File: config.mk
export PLATFORM = ihp-sg13g2
export DESIGN_NAME = uart_rx_frame
export DESIGN_NICKNAME = d
export VERILOG_FILES = /design/src/rtl/uart_rx_frame.sv
export SDC_FILE = /design/constraint.sdc
export NUM_CORES = 1
export LEC_CHECK = 0
export BUFFER_PORTS_ARGS = -buffer_cell sg13g2_buf_2
export CAP_MARGIN = 20
export CORE_UTILIZATION = 35
export DETAILED_ROUTE_END_ITERATION = 6
export MAX_ROUTING_LAYER = Metal4
export PLACE_DENSITY = 0.5
export RECOVER_POWER = 25
export SYNTH_ARGS = -nofsm -noshare
export SYNTH_HDL_FRONTEND = slang
export SYNTH_SLANG_ARGS = --single-unit
File: constraint.sdc
create_clock -name clk -period 2.4 [get_ports clk]
set_input_delay 0.12 -clock clk [delete_from_list [all_inputs] [get_ports clk]]
set_output_delay 0.12 -clock clk [all_outputs]
set_load 0.03 [all_outputs]
File: src/rtl/uart_rx_frame.sv
// uart_rx_frame: oversampling UART receiver with start-bit glitch rejection,
// optional parity, one or two stop bits, break detection and a one-word
// valid/ready output holding register.
//
// Ports:
//   clk        - sole clock, rising edge
//   rst_n      - asynchronous active-low reset
//   uart_rx    - asynchronous serial line, idle high, LSB first
//   data_out   - received word, held while valid
//   valid      - data_out/status hold a word not yet consumed
//   ready      - consumer accepts the word when valid & ready at a rising edge
//   parity_err - held word failed parity (always 0 when PARITY = 0)
//   frame_err  - held word had a 0 sampled in a stop bit
//   overrun    - one-cycle pulse: a completed frame was dropped
module uart_rx_frame #(
    parameter int CLOCK_SPEED = 50000000,
    parameter int BAUD_RATE   = 115200,
    parameter int DATA_BITS   = 8,   // 5..9
    parameter int PARITY      = 0,   // 0 none, 1 odd, 2 even
    parameter int STOP_BITS   = 1    // 1..2
) (
    input  logic                 clk,
    input  logic                 rst_n,
    input  logic                 uart_rx,
    output logic [DATA_BITS-1:0] data_out,
    output logic                 valid,
    input  logic                 ready,
    output logic                 parity_err,
    output logic                 frame_err,
    output logic                 overrun
);

    localparam int BIT_TICKS = CLOCK_SPEED / BAUD_RATE;
    localparam int CW        = $clog2(BIT_TICKS + 1);

    localparam logic [CW-1:0] BIT_LAST  = CW'(BIT_TICKS - 1);
    localparam logic [CW-1:0] HALF_LAST = CW'(BIT_TICKS / 2 - 1);
    localparam logic [3:0]    DATA_LAST = 4'(DATA_BITS - 1);
    localparam logic [3:0]    STOP_LAST = 4'(STOP_BITS - 1);
    // XOR of data and parity bit must equal this for a good odd-parity frame;
    // folding it in makes the error term zero for a correct frame in both modes.
    localparam logic          ODD       = (PARITY == 1);

    typedef enum logic [2:0] {
        S_IDLE,
        S_START,
        S_DATA,
        S_PARITY,
        S_STOP,
        S_BREAK
    } state_t;

    state_t               state;
    logic                 rx_meta;
    logic                 rx_s;
    logic [CW-1:0]        tick;
    logic [3:0]           bit_cnt;
    logic [DATA_BITS-1:0] shreg;
    logic                 par_bad;
    logic                 fe_acc;

    // Two-flop synchronizer; resets to the idle (high) line level so a reset
    // never looks like a start bit.
    // NOTE: sequential state uses non-blocking assignments so every flop
    // samples pre-edge values regardless of statement order.
    always_ff @(posedge clk or negedge rst_n) begin
        if (!rst_n) begin
            rx_meta <= 1'b1;
            rx_s    <= 1'b1;
        end else begin
            rx_meta <= uart_rx;
            rx_s    <= rx_meta;
        end
    end

    always_ff @(posedge clk or negedge rst_n) begin
        if (!rst_n) begin
            state      <= S_IDLE;
            tick       <= '0;
            bit_cnt    <= '0;
            shreg      <= '0;
            par_bad    <= 1'b0;
            fe_acc     <= 1'b0;
            data_out   <= '0;
            valid      <= 1'b0;
            parity_err <= 1'b0;
            frame_err  <= 1'b0;
            overrun    <= 1'b0;
        end else begin
            overrun <= 1'b0;
            // Consumption; a same-cycle completion below overrides this.
            if (valid && ready) valid <= 1'b0;

            case (state)
                S_IDLE: begin
                    if (!rx_s) begin
                        state <= S_START;
                        tick  <= '0;
                    end
                end

                // Re-check the line half a bit in, rejecting short glitches.
                S_START: begin
                    if (tick == HALF_LAST) begin
                        tick    <= '0;
                        bit_cnt <= '0;
                        par_bad <= 1'b0;
                        fe_acc  <= 1'b0;
                        state   <= rx_s ? S_IDLE : S_DATA;
                    end else begin
                        tick <= tick + 1'b1;
                    end
                end

                S_DATA: begin
                    if (tick == BIT_LAST) begin
                        tick  <= '0;
                        shreg <= {rx_s, shreg[DATA_BITS-1:1]};
                        if (bit_cnt == DATA_LAST) begin
                            bit_cnt <= '0;
                            state   <= (PARITY != 0) ? S_PARITY : S_STOP;
                        end else begin
                            bit_cnt <= bit_cnt + 1'b1;
                        end
                    end else begin
                        tick <= tick + 1'b1;
                    end
                end

                S_PARITY: begin
                    if (tick == BIT_LAST) begin
                        tick    <= '0;
                        par_bad <= (^shreg) ^ rx_s ^ ODD;
                        state   <= S_STOP;
                    end else begin
                        tick <= tick + 1'b1;
                    end
                end

                S_STOP: begin
                    if (tick == BIT_LAST) begin
                        tick <= '0;
                        if (bit_cnt == STOP_LAST) begin
                            // Frame complete: load unless an unconsumed word
                            // is still held, in which case drop and flag.
                            if (!valid || ready) begin
                                data_out   <= shreg;
                                parity_err <= par_bad;
                                frame_err  <= fe_acc | ~rx_s;
                                valid      <= 1'b1;
                            end else begin
                                overrun <= 1'b1;
                            end
                            bit_cnt <= '0;
                            state   <= rx_s ? S_IDLE : S_BREAK;
                        end else begin
                            bit_cnt <= bit_cnt + 1'b1;
                            if (!rx_s) fe_acc <= 1'b1;
                        end
                    end else begin
                        tick <= tick + 1'b1;
                    end
                end

                // Line held low past the stop bit: wait for it to recover so a
                // break is not mistaken for a stream of zero frames.
                S_BREAK: begin
                    if (rx_s) state <= S_IDLE;
                end

                default: state <= S_IDLE;
            endcase
        end
    end

endmodule

==> impl_metrics.prom, run 1 <==
# TYPE chip_impl_metric gauge
chip_impl_metric{name="power_per_cell_area",unit="nW/um2"} 411.4
chip_impl_info{name="synth.top_cells.by_area",value="sg13g2_dfrbpq_1 (53%), sg13g2_mux2_1 (9.3%), sg13g2_xnor2_1 (4.7%)"} 1
chip_impl_metric{name="routed-wl-metal4",unit="um"} 31
chip_impl_metric{name="clkLatencyLatePin",unit="ps"} 220
chip_impl_metric{name="hpwlAfterDp",unit="mm"} 4.223
chip_impl_metric{name="first_pass_iters",unit=""} 4
chip_impl_metric{name="metal3_wirelength",unit="mm"} 2.605
chip_impl_metric{name="power_report.internal_total",unit="mW"} 1.259
chip_impl_metric{name="h-tree-depth",unit=""} 3
chip_impl_metric{name="fp.dieH",unit="um"} 137.7
chip_impl_metric{name="n_antenna_cell",unit=""} 0
chip_impl_metric{name="mappedNetlistNets",unit=""} 200
chip_impl_metric{name="tns",unit="ps"} 0
chip_impl_metric{name="timing_max_transition_violations_final",unit=""} 0
chip_impl_metric{name="post_synthesis_share_of_cell_area_spent_on_xor_and_xnor_gates",unit="%"} 6.296
chip_impl_metric{name="finalHoldViolCount",unit=""} 0
chip_impl_metric{name="yosys_warnings",unit=""} 1
chip_impl_metric{name="psw",unit="mW"} 0.3708
chip_impl_metric{name="final_critical_path_time_including_i_o_delays_and_setup",unit="ps"} 1469
chip_impl_metric{name="share_comb_of_total_power",unit="%"} 20.0
chip_impl_info{name="yosys.area.top_type",value="sg13g2_dfrbpq_1"} 1
chip_impl_metric{name="drive_above_1_share",unit="%"} 14.60
chip_impl_metric{name="initial_utilization",unit="%"} 36.71
chip_impl_metric{name="clock_power_share",unit="%"} 17.3
chip_impl_info{name="unrepaired_setup_endpoints_after_global_routing",value="false"} 1
chip_impl_metric{name="seq_power_share",unit="%"} 62.7
chip_impl_metric{name="detail_route.iter0.violations",unit=""} 57
chip_impl_metric{name="worst_slew_pin_slew",unit="ps"} 333.7
chip_impl_metric{name="seq_area_frac_synth",unit="%"} 53.12
chip_impl_metric{name="grt_pass1_vias",unit=""} 1542
chip_impl_metric{name="post_cts_setup_buffers",unit=""} 0
chip_impl_metric{name="metal2_usage",unit="%"} 10.21
chip_impl_metric{name="cts_made_buffers",unit=""} 9
chip_impl_metric{name="max_fanout_violation_count",unit=""} 0
chip_impl_metric{name="place.gp.congestion",unit=""} 0.5738
chip_impl_info{name="cts_tree",value="done"} 1
chip_impl_metric{name="synthDistinctLibCells",unit=""} 35
chip_impl_metric{name="finalClockSkew",unit="ps"} 7.941
chip_impl_metric{name="num_io_pins",unit=""} 16
chip_impl_metric{name="io_buffer_count",unit=""} 15
chip_impl_metric{name="power_leakage",unit="nW"} 394.3
chip_impl_metric{name="critPathRequiredTime",unit="ps"} 2500
chip_impl_metric{name="fin_crit_sh",unit="%"} 61.19
chip_impl_metric{name="timing.slew.headroom",unit="%"} 86.69
chip_impl_metric{name="grt_antenna_before_repair",unit=""} 0
chip_impl_metric{name="wire_length_of_the_first_global_routing_pass",unit="mm"} 9.208
chip_impl_metric{name="remaining_design_rule_violation_count",unit=""} 0
chip_impl_metric{name="post_synth.cell_area_avg",unit="um2"} 18.82
chip_impl_info{name="startpoint_type",value="register"} 1
chip_impl_metric{name="clock_buffer_depth",unit=""} 2
chip_impl_metric{name="max_cap_violations",unit=""} 0
chip_impl_metric{name="synthToLayoutAreaGrowth",unit="%"} 7.427
chip_impl_metric{name="power.switching_fraction",unit="%"} 22.75
chip_impl_metric{name="fin_worst_hold_slack",unit="ps"} 117.8
chip_impl_metric{name="mappedNetlistArea",unit="um2"} 3689
chip_impl_metric{name="setup_viol_count_final",unit=""} 0
chip_impl_metric{name="overflow",unit=""} 0
chip_impl_metric{name="holdBufCountCts",unit=""} 0
chip_impl_metric{name="coreArea",unit="um2"} 10050
chip_impl_metric{name="avgRoutedWirePerCell",unit="um"} 24.35
chip_impl_metric{name="ys_ff_latch",unit=""} 40
chip_impl_metric{name="synthesis.instances",unit=""} 196
chip_impl_metric{name="vias_per_cell",unit=""} 6.296
chip_impl_info{name="run_status",value="finished clean"} 1
chip_impl_metric{name="fp-row-count",unit=""} 26
chip_impl_metric{name="max_freq",unit="MHz"} 680.9
chip_impl_metric{name="cp_max_fo",unit=""} 8
chip_impl_info{name="worst_setup_path_type",value="register to register"} 1
chip_impl_metric{name="synth_simple_gate_area_share",unit="%"} 19.23
chip_impl_metric{name="grt.total_usage",unit="%"} 5.891
chip_impl_metric{name="muxShareOfSynthArea",unit="%"} 9.887
chip_impl_metric{name="irDropWorstVdd",unit="mV"} 4.716
chip_impl_info{name="setup.worst_path.end_class",value="register"} 1
chip_impl_info{name="gr-max-usage-layer",value="Metal2"} 1
chip_impl_metric{name="crit_arrival",unit="ps"} 1570
chip_impl_metric{name="cts-resized-gates",unit=""} 0
chip_impl_metric{name="routedLengthmetal2",unit="mm"} 2.867
chip_impl_info{name="postSynth.topFlopCell",value="sg13g2_dfrbpq_1"} 1
chip_impl_metric{name="tap-cell-count",unit=""} 0
chip_impl_metric{name="grt_start_max_net_pins",unit=""} 9
chip_impl_info{name="min-delay-path-class",value="input port to register"} 1
chip_impl_metric{name="die_w",unit="um"} 137.7
chip_impl_info{name="synth_comb_area_leader",value="simple AND/OR/NAND/NOR gates"} 1
chip_impl_metric{name="route.vias.total",unit=""} 1423
chip_impl_metric{name="nNetsFinal",unit=""} 232
chip_impl_metric{name="grt_use_metal4",unit="%"} 0
chip_impl_metric{name="worst_setup_hold_path_clk_slew",unit="ps"} 50
chip_impl_info{name="clockRootBuffer",value="sg13g2_buf_4"} 1
chip_impl_metric{name="wirelength",unit="mm"} 5.504
chip_impl_metric{name="yosysTopAreaCellShare",unit="%"} 53.12
chip_impl_metric{name="global_route.usage.metal3",unit="%"} 7.067
chip_impl_metric{name="cts_sinks",unit=""} 40
chip_impl_metric{name="complex_gate_fraction_of_the_synthesized_area",unit="%"} 8.018
chip_impl_metric{name="fp.dieArea",unit="um2"} 18950
chip_impl_metric{name="drt.antenna.violating_nets",unit=""} 0
## kinds of logic (layout without fill, tap and decap cells)
| family | Yosys count | count (layout) |
|---|---|---|
| simple gates | 76 | 76 |
| flops | 40 | 40 |
| compound gates | 31 | 31 |
| mux | 20 | 20 |
| xor+xnor | 16 | 16 |
| buf+inv | 13 | 43 |
## registers in the layout, summed over array words and instances (netlist names)
signal,cells
rx_meta,1
overrun,1
tick,9
parity_err,1
data_out,8
fe_acc,1
rx_s,1
valid,1
state,3
par_bad,1
shreg,8
frame_err,1
bit_cnt,4
## layer usage
metal	share of wire [%]	vias up
Metal1	-	765
Metal2	52	650
Metal3	47	8
Metal4	0.56	0
Metal5	0	-
## metrics by stage
step	worst slack [ps]	power (mW)	instances	instance area (um2)	util (%)
2_1_floorplan	1210	1.295	196	3689	-
3_3_place_gp	962.0	1.351	216	3818	37.99
3_5_place_dp	928.6	1.354	216	3818	37.99
4_1_cts	904.9	1.639	225	3948	39.29
5_1_grt	812.9	1.704	226	3963	39.44
6_report	931.4	1.630	226	3963	39.44
## power groups by stage
stage	sequential, mW	clock, mW	combinational (mW)
after global routing	1.03	0.318	0.360
final	1.02	0.283	0.326
after detailed placement	1.03	0	0.321
after floorplan	1.02	0	0.274
after global placement	1.03	0	0.320
after CTS	1.02	0.295	0.323
## worst max-delay path: stages (launching register included)
cell             delay [ps]
sg13g2_dfrbpq_1         240
sg13g2_and2_1           120
sg13g2_and4_2           210
sg13g2_nand2_2           80
sg13g2_or3_1            190
sg13g2_nand2b_2         140
sg13g2_buf_1            190
sg13g2_mux2_1           170
## synthesized netlist by cell type, drive strengths merged, types with 2 or more instances
cell     n
inv      6
buf      7
nand2b   5
and4     4
nand3b   2
nand3    5
a21oi   10
xnor2   12
nor3     3
nand2   13
mux2    20
nor2    23
or2      3
xor2     4
nand4    2
a21o     4
and2     5
or4      2
dfrbpq  40
nor2b    6
o21ai   17
## path summary, 6_finish.rpt
check                             start          end  slack, ps  cells past startpoint
worst max register to register  tick[0]  data_out[7]        930                      7
min in group asynchronous         rst_n      tick[2]        150                      1
worst min-delay path              ready      overrun        120                      3
worst min register to register  rx_meta         rx_s        200                      0
worst max-delay path            tick[0]  data_out[7]        930                      7
max in group asynchronous         rst_n     shreg[4]       1710                      3
## area by class of cell
cell class              count  area, um2
inverters                   6      32.66
multi-input cells         143       1602
clock buffers               9      130.6
repair buffers             28      237.7
fillers                   642       6086
flip-flops and latches     40       1960
## cell usage in the layout (no fill, tap or decap)
master	instances
sg13g2_dfrbpq_1	40
sg13g2_nor2_1	21
sg13g2_mux2_1	19
sg13g2_o21ai_1	17
sg13g2_buf_2	14
sg13g2_buf_1	13
sg13g2_nand2_1	12
sg13g2_xnor2_1	12
sg13g2_a21oi_1	10
sg13g2_buf_4	9
sg13g2_inv_1	6
sg13g2_and2_1	5
sg13g2_nor2b_1	5
sg13g2_nand3_1	5
sg13g2_nand2b_1	4
sg13g2_xor2_1	4
sg13g2_a21o_1	4
sg13g2_nor2_2	2
sg13g2_and4_2	2
sg13g2_or4_1	2
sg13g2_and4_1	2
sg13g2_nand4_1	2
sg13g2_nand3b_1	2
sg13g2_nor3_1	2
sg13g2_or2_1	2
sg13g2_nor3_2	1
sg13g2_nand2_2	1
sg13g2_or3_1	1
sg13g2_nand2b_2	1
sg13g2_mux2_2	1
sg13g2_nor2b_2	1
sg13g2_or2_2	1
sg13g2_and3_1	1
sg13g2_nor4_1	1
sg13g2_dlygate4sd3_1	1
Note: power is estimated with default switching activity, not from simulation.
==> inputs of run 2 (changes only) <==
--- a/config.mk
+++ b/config.mk
@@ -5,12 +5,13 @@
 export SDC_FILE = /design/constraint.sdc
 export NUM_CORES = 1
 export LEC_CHECK = 0
+export ABC_AREA = 1
 export BUFFER_PORTS_ARGS = -buffer_cell sg13g2_buf_2
 export CAP_MARGIN = 20
 export CORE_UTILIZATION = 35
 export DETAILED_ROUTE_END_ITERATION = 6
 export MAX_ROUTING_LAYER = Metal4
-export PLACE_DENSITY = 0.5
+export PLACE_DENSITY = 0.52
 export RECOVER_POWER = 25
 export SYNTH_ARGS = -nofsm -noshare
 export SYNTH_HDL_FRONTEND = slang
==> constraint.sdc (replaced) <==
create_clock -name clk -period 1.3 [get_ports clk]
set_input_delay 0.065 -clock clk [delete_from_list [all_inputs] [get_ports clk]]
set_output_delay 0.065 -clock clk [all_outputs]
set_load 0.03 [all_outputs]
==> impl_metrics.prom, run 2 <==
# TYPE chip_impl_metric gauge
chip_impl_info{name="run_status",value="finished clean"} 1
chip_impl_metric{name="max_cap_violations",unit=""} 0
chip_impl_info{name="startpoint_type",value="register"} 1
chip_impl_metric{name="grt_antenna_before_repair",unit=""} 0
chip_impl_metric{name="tap-cell-count",unit=""} 0
chip_impl_metric{name="timing.slew.headroom",unit="%"} 90.85
chip_impl_info{name="cts_tree",value="done"} 1
chip_impl_metric{name="crit_arrival",unit="ps"} 1240
chip_impl_metric{name="complex_gate_fraction_of_the_synthesized_area",unit="%"} 6.830
chip_impl_info{name="yosys.area.top_type",value="sg13g2_dfrbpq_1"} 1
chip_impl_metric{name="clkLatencyLatePin",unit="ps"} 230
chip_impl_metric{name="seq_area_frac_synth",unit="%"} 52.33
chip_impl_metric{name="die_w",unit="um"} 138.4
chip_impl_metric{name="max_freq",unit="MHz"} 879.0
chip_impl_info{name="most_frequent_cell_after_synthesis",value="sg13g2_nand2_1"} 1
chip_impl_metric{name="post_dp_cell_area",unit="um2"} 3961
chip_impl_info{name="min-delay-path-class",value="input port to register"} 1
chip_impl_metric{name="clock_buffer_depth",unit=""} 2
chip_impl_metric{name="fp.dieH",unit="um"} 138.4
chip_impl_metric{name="synthesis.instances",unit=""} 250
chip_impl_metric{name="hpwlAfterDp",unit="mm"} 4.718
chip_impl_metric{name="wirelength",unit="mm"} 6.065
chip_impl_metric{name="vias_per_cell",unit=""} 5.700
chip_impl_metric{name="io_buffer_count",unit=""} 15
chip_impl_metric{name="yosysTopAreaCellShare",unit="%"} 52.33
chip_impl_metric{name="final_critical_path_time_including_i_o_delays_and_setup",unit="ps"} 1138
chip_impl_metric{name="avgRoutedWirePerCell",unit="um"} 20.70
chip_impl_metric{name="n_antenna_cell",unit=""} 0
chip_impl_metric{name="grt_start_max_net_pins",unit=""} 9
chip_impl_metric{name="synthToLayoutAreaGrowth",unit="%"} 10.17
chip_impl_info{name="cpMaxStageDelayCell",value="sg13g2_dfrbpq_1"} 1
chip_impl_metric{name="remaining_design_rule_violation_count",unit=""} 0
chip_impl_info{name="postSynth.topFlopCell",value="sg13g2_dfrbpq_1"} 1
chip_impl_metric{name="initial_utilization",unit="%"} 37.10
chip_impl_metric{name="nNetsFinal",unit=""} 299
chip_impl_metric{name="detail_route.iter0.violations",unit=""} 98
chip_impl_metric{name="worst_setup_hold_path_clk_slew",unit="ps"} 40
chip_impl_info{name="timing.rr.end",value="data_out[6]"} 1
chip_impl_metric{name="finalHoldViolCount",unit=""} 0
chip_impl_metric{name="muxShareOfSynthArea",unit="%"} 0.9690
chip_impl_metric{name="fp.dieArea",unit="um2"} 19170
chip_impl_metric{name="finalClockSkew",unit="ps"} 5.732
chip_impl_metric{name="irDropWorstVdd",unit="mV"} 7.407
chip_impl_metric{name="critPathRequiredTime",unit="ps"} 1400
chip_impl_metric{name="cp_max_fo",unit=""} 8
chip_impl_metric{name="ys_ff_latch",unit=""} 40
chip_impl_metric{name="power_per_cell_area",unit="nW/um2"} 808.8
chip_impl_metric{name="overflow",unit=""} 0
chip_impl_info{name="setup.worst_path.end_class",value="register"} 1
chip_impl_metric{name="num_io_pins",unit=""} 16
chip_impl_metric{name="grt_pass1_vias",unit=""} 1789
chip_impl_metric{name="timing.reg2reg.worst_path_depth",unit=""} 7
chip_impl_metric{name="tns",unit="ps"} 0
chip_impl_metric{name="postLayoutCellArea",unit="um2"} 4126
chip_impl_metric{name="place.gp.congestion",unit=""} 0.5645
chip_impl_metric{name="fin_crit_sh",unit="%"} 87.52
chip_impl_metric{name="worst-path-stages",unit=""} 7
chip_impl_info{name="synth.top_cells.by_area",value="sg13g2_dfrbpq_1 (52%), sg13g2_nand2_1 (11%), sg13g2_nor2_1 (6.2%)"} 1
chip_impl_metric{name="drive_above_1_share",unit="%"} 13.31
chip_impl_metric{name="critPathBufInv",unit=""} 2
chip_impl_metric{name="nFillCells",unit=""} 656
chip_impl_metric{name="post_synth.cell_area_avg",unit="um2"} 14.98
chip_impl_metric{name="drt.antenna.violating_nets",unit=""} 0
chip_impl_metric{name="setup_viol_count_final",unit=""} 0
chip_impl_info{name="unrepaired_setup_endpoints_after_global_routing",value="false"} 1
chip_impl_info{name="critical-path-top-delay-family",value="simple AND/OR/NAND/NOR gates"} 1
chip_impl_info{name="synth_comb_area_leader",value="simple AND/OR/NAND/NOR gates"} 1
chip_impl_info{name="regToRegStartpoint",value="state[1]"} 1
chip_impl_info{name="worstSetupStartpoint",value="state[1]"} 1
chip_impl_metric{name="route.vias.total",unit=""} 1670
chip_impl_metric{name="coreArea",unit="um2"} 10100
chip_impl_metric{name="cts_made_buffers",unit=""} 9
chip_impl_metric{name="mappedNetlistNets",unit=""} 254
chip_impl_metric{name="synthDistinctLibCells",unit=""} 22
chip_impl_metric{name="mappedNetlistArea",unit="um2"} 3745
chip_impl_metric{name="max_stage_delay",unit="ps"} 240
chip_impl_metric{name="fp-row-count",unit=""} 26
chip_impl_metric{name="timing_max_transition_violations_final",unit=""} 0
chip_impl_metric{name="grt.total_usage",unit="%"} 6.716
chip_impl_info{name="synth.top_cells.by_count",value="sg13g2_nand2_1 (58), sg13g2_dfrbpq_1 (40), sg13g2_nor2_1 (32), sg13g2_inv_1 (27), sg13g2_o21ai_1 (21)"} 1
chip_impl_info{name="setup.worst_path.end",value="data_out[6]"} 1
chip_impl_metric{name="yosys_warnings",unit=""} 1
chip_impl_info{name="mostFrequentLayoutCells",value="sg13g2_nand2_1 (58), sg13g2_dfrbpq_1 (40), sg13g2_nor2_1 (32)"} 1
chip_impl_metric{name="cts_sinks",unit=""} 40
chip_impl_metric{name="max_fanout_violation_count",unit=""} 0
chip_impl_metric{name="synth_simple_gate_area_share",unit="%"} 29.36
chip_impl_metric{name="power_leakage",unit="nW"} 383.9
chip_impl_info{name="clockRootBuffer",value="sg13g2_buf_4"} 1
chip_impl_info{name="regMostFlops",value="tick"} 1
chip_impl_metric{name="final_cell_count_no_fill",unit=""} 293
chip_impl_metric{name="first_pass_iters",unit=""} 4
chip_impl_info{name="hold_path_origin",value="ready"} 1
chip_impl_metric{name="post_synthesis_share_of_cell_area_spent_on_xor_and_xnor_gates",unit="%"} 3.488
chip_impl_metric{name="largest_register_ff_count",unit=""} 9
chip_impl_metric{name="timing.reg2reg.setup_slack",unit="ps"} 160
chip_impl_metric{name="dp.cells",unit=""} 282
chip_impl_metric{name="wire_length_of_the_first_global_routing_pass",unit="mm"} 10.40
chip_impl_info{name="final_common_cell",value="sg13g2_nand2_1"} 1
chip_impl_info{name="cp_cell_sequence",value="nor2_1, nand2_2, nor2_2, nand3_1, buf_4, buf_2, o21ai_1"} 1
chip_impl_metric{name="worst_slew_pin_slew",unit="ps"} 229.4
chip_impl_metric{name="h-tree-depth",unit=""} 3
chip_impl_info{name="worst_setup_path_type",value="register to register"} 1
chip_impl_info{name="reg.largest.list",value="tick: 9 flops, data_out: 8 flops, shreg: 8 flops"} 1
## run 2: kinds of logic (layout without fill, tap and decap cells)
group | count (synthesis) | after routing
buffers and inverters | 35 | 78
multiplexers | 2 | 2
AO/OA/AOI/OAI | 28 | 28
XOR/XNOR | 9 | 9
AND/OR/NAND/NOR | 136 | 136
flip-flops | 40 | 40
## run 2: final cells by class
| class | instances | area, um2 | share of cell area [%] |
|---|---|---|---|
| sequential | 40 | 1960 | 47.49 |
| clock buffer | 9 | 130.6 | 3.166 |
| multi-input combinational | 175 | 1528 | 37.03 |
| timing repair buffer | 39 | 335.7 | 8.135 |
| inverter | 30 | 172.4 | 4.178 |
## run 2: worst min-delay path by stage
stage                          to  slack (ps)  cells after the start
after CTS                 overrun          40                      4
after global routing      overrun          40                      4
after detailed placement  rx_meta         180                      2
after floorplan           rx_meta         120                      1
final                     overrun          50                      4
after global placement    rx_meta         170                      2
## run 2: worst register-to-register path, stage by stage, from the launching register on
cell,delay [ps]
sg13g2_dfrbpq_1,240
sg13g2_nor2_1,120
sg13g2_nand2_2,120
sg13g2_nor2_2,110
sg13g2_nand3_1,100
sg13g2_buf_4,120
sg13g2_buf_2,120
sg13g2_o21ai_1,90
## run 2: where the power goes
part	internal [mW]	switching (mW)	total [mW]
Combinational	0.315	0.574	0.889
Sequential	1.83	0.0828	1.91
Clock	0.254	0.280	0.534
## run 2: stage by stage
stage / setup WS [ps] / util (%) / hold WS [ps] / power [mW]
after floorplan: 318.3 / - / 115.8 / 2.578
after global placement: 112.7 / 39.23 / 174.3 / 2.808
after detailed placement: 110.9 / 39.23 / 175.7 / 2.797
after CTS: 114.3 / 40.69 / 40.68 / 3.330
after global routing: 28.68 / 40.87 / 35.04 / 3.544
final: 162.3 / 40.87 / 47.46 / 3.337
## run 2: what timing repair did
item	4_1_cts	5_1_grt
endpoints found under the setup margin	0	8
setup buffers	0	1
hold buffers	1	0
hold endpoints to repair	1	0
gates resized for setup	0	3
## run 2: per-layer routing
metal   part of all wire [%]  vias to the layer above  global-route usage, %  wire length (um)
Metal5                     0                        -                      -                 0
Metal4                   1.1                        0                      0                67
Metal3                    51                       15                  8.522              3075
Metal2                    48                      740                  11.03              2921
Metal1                     -                      915                      -                 -
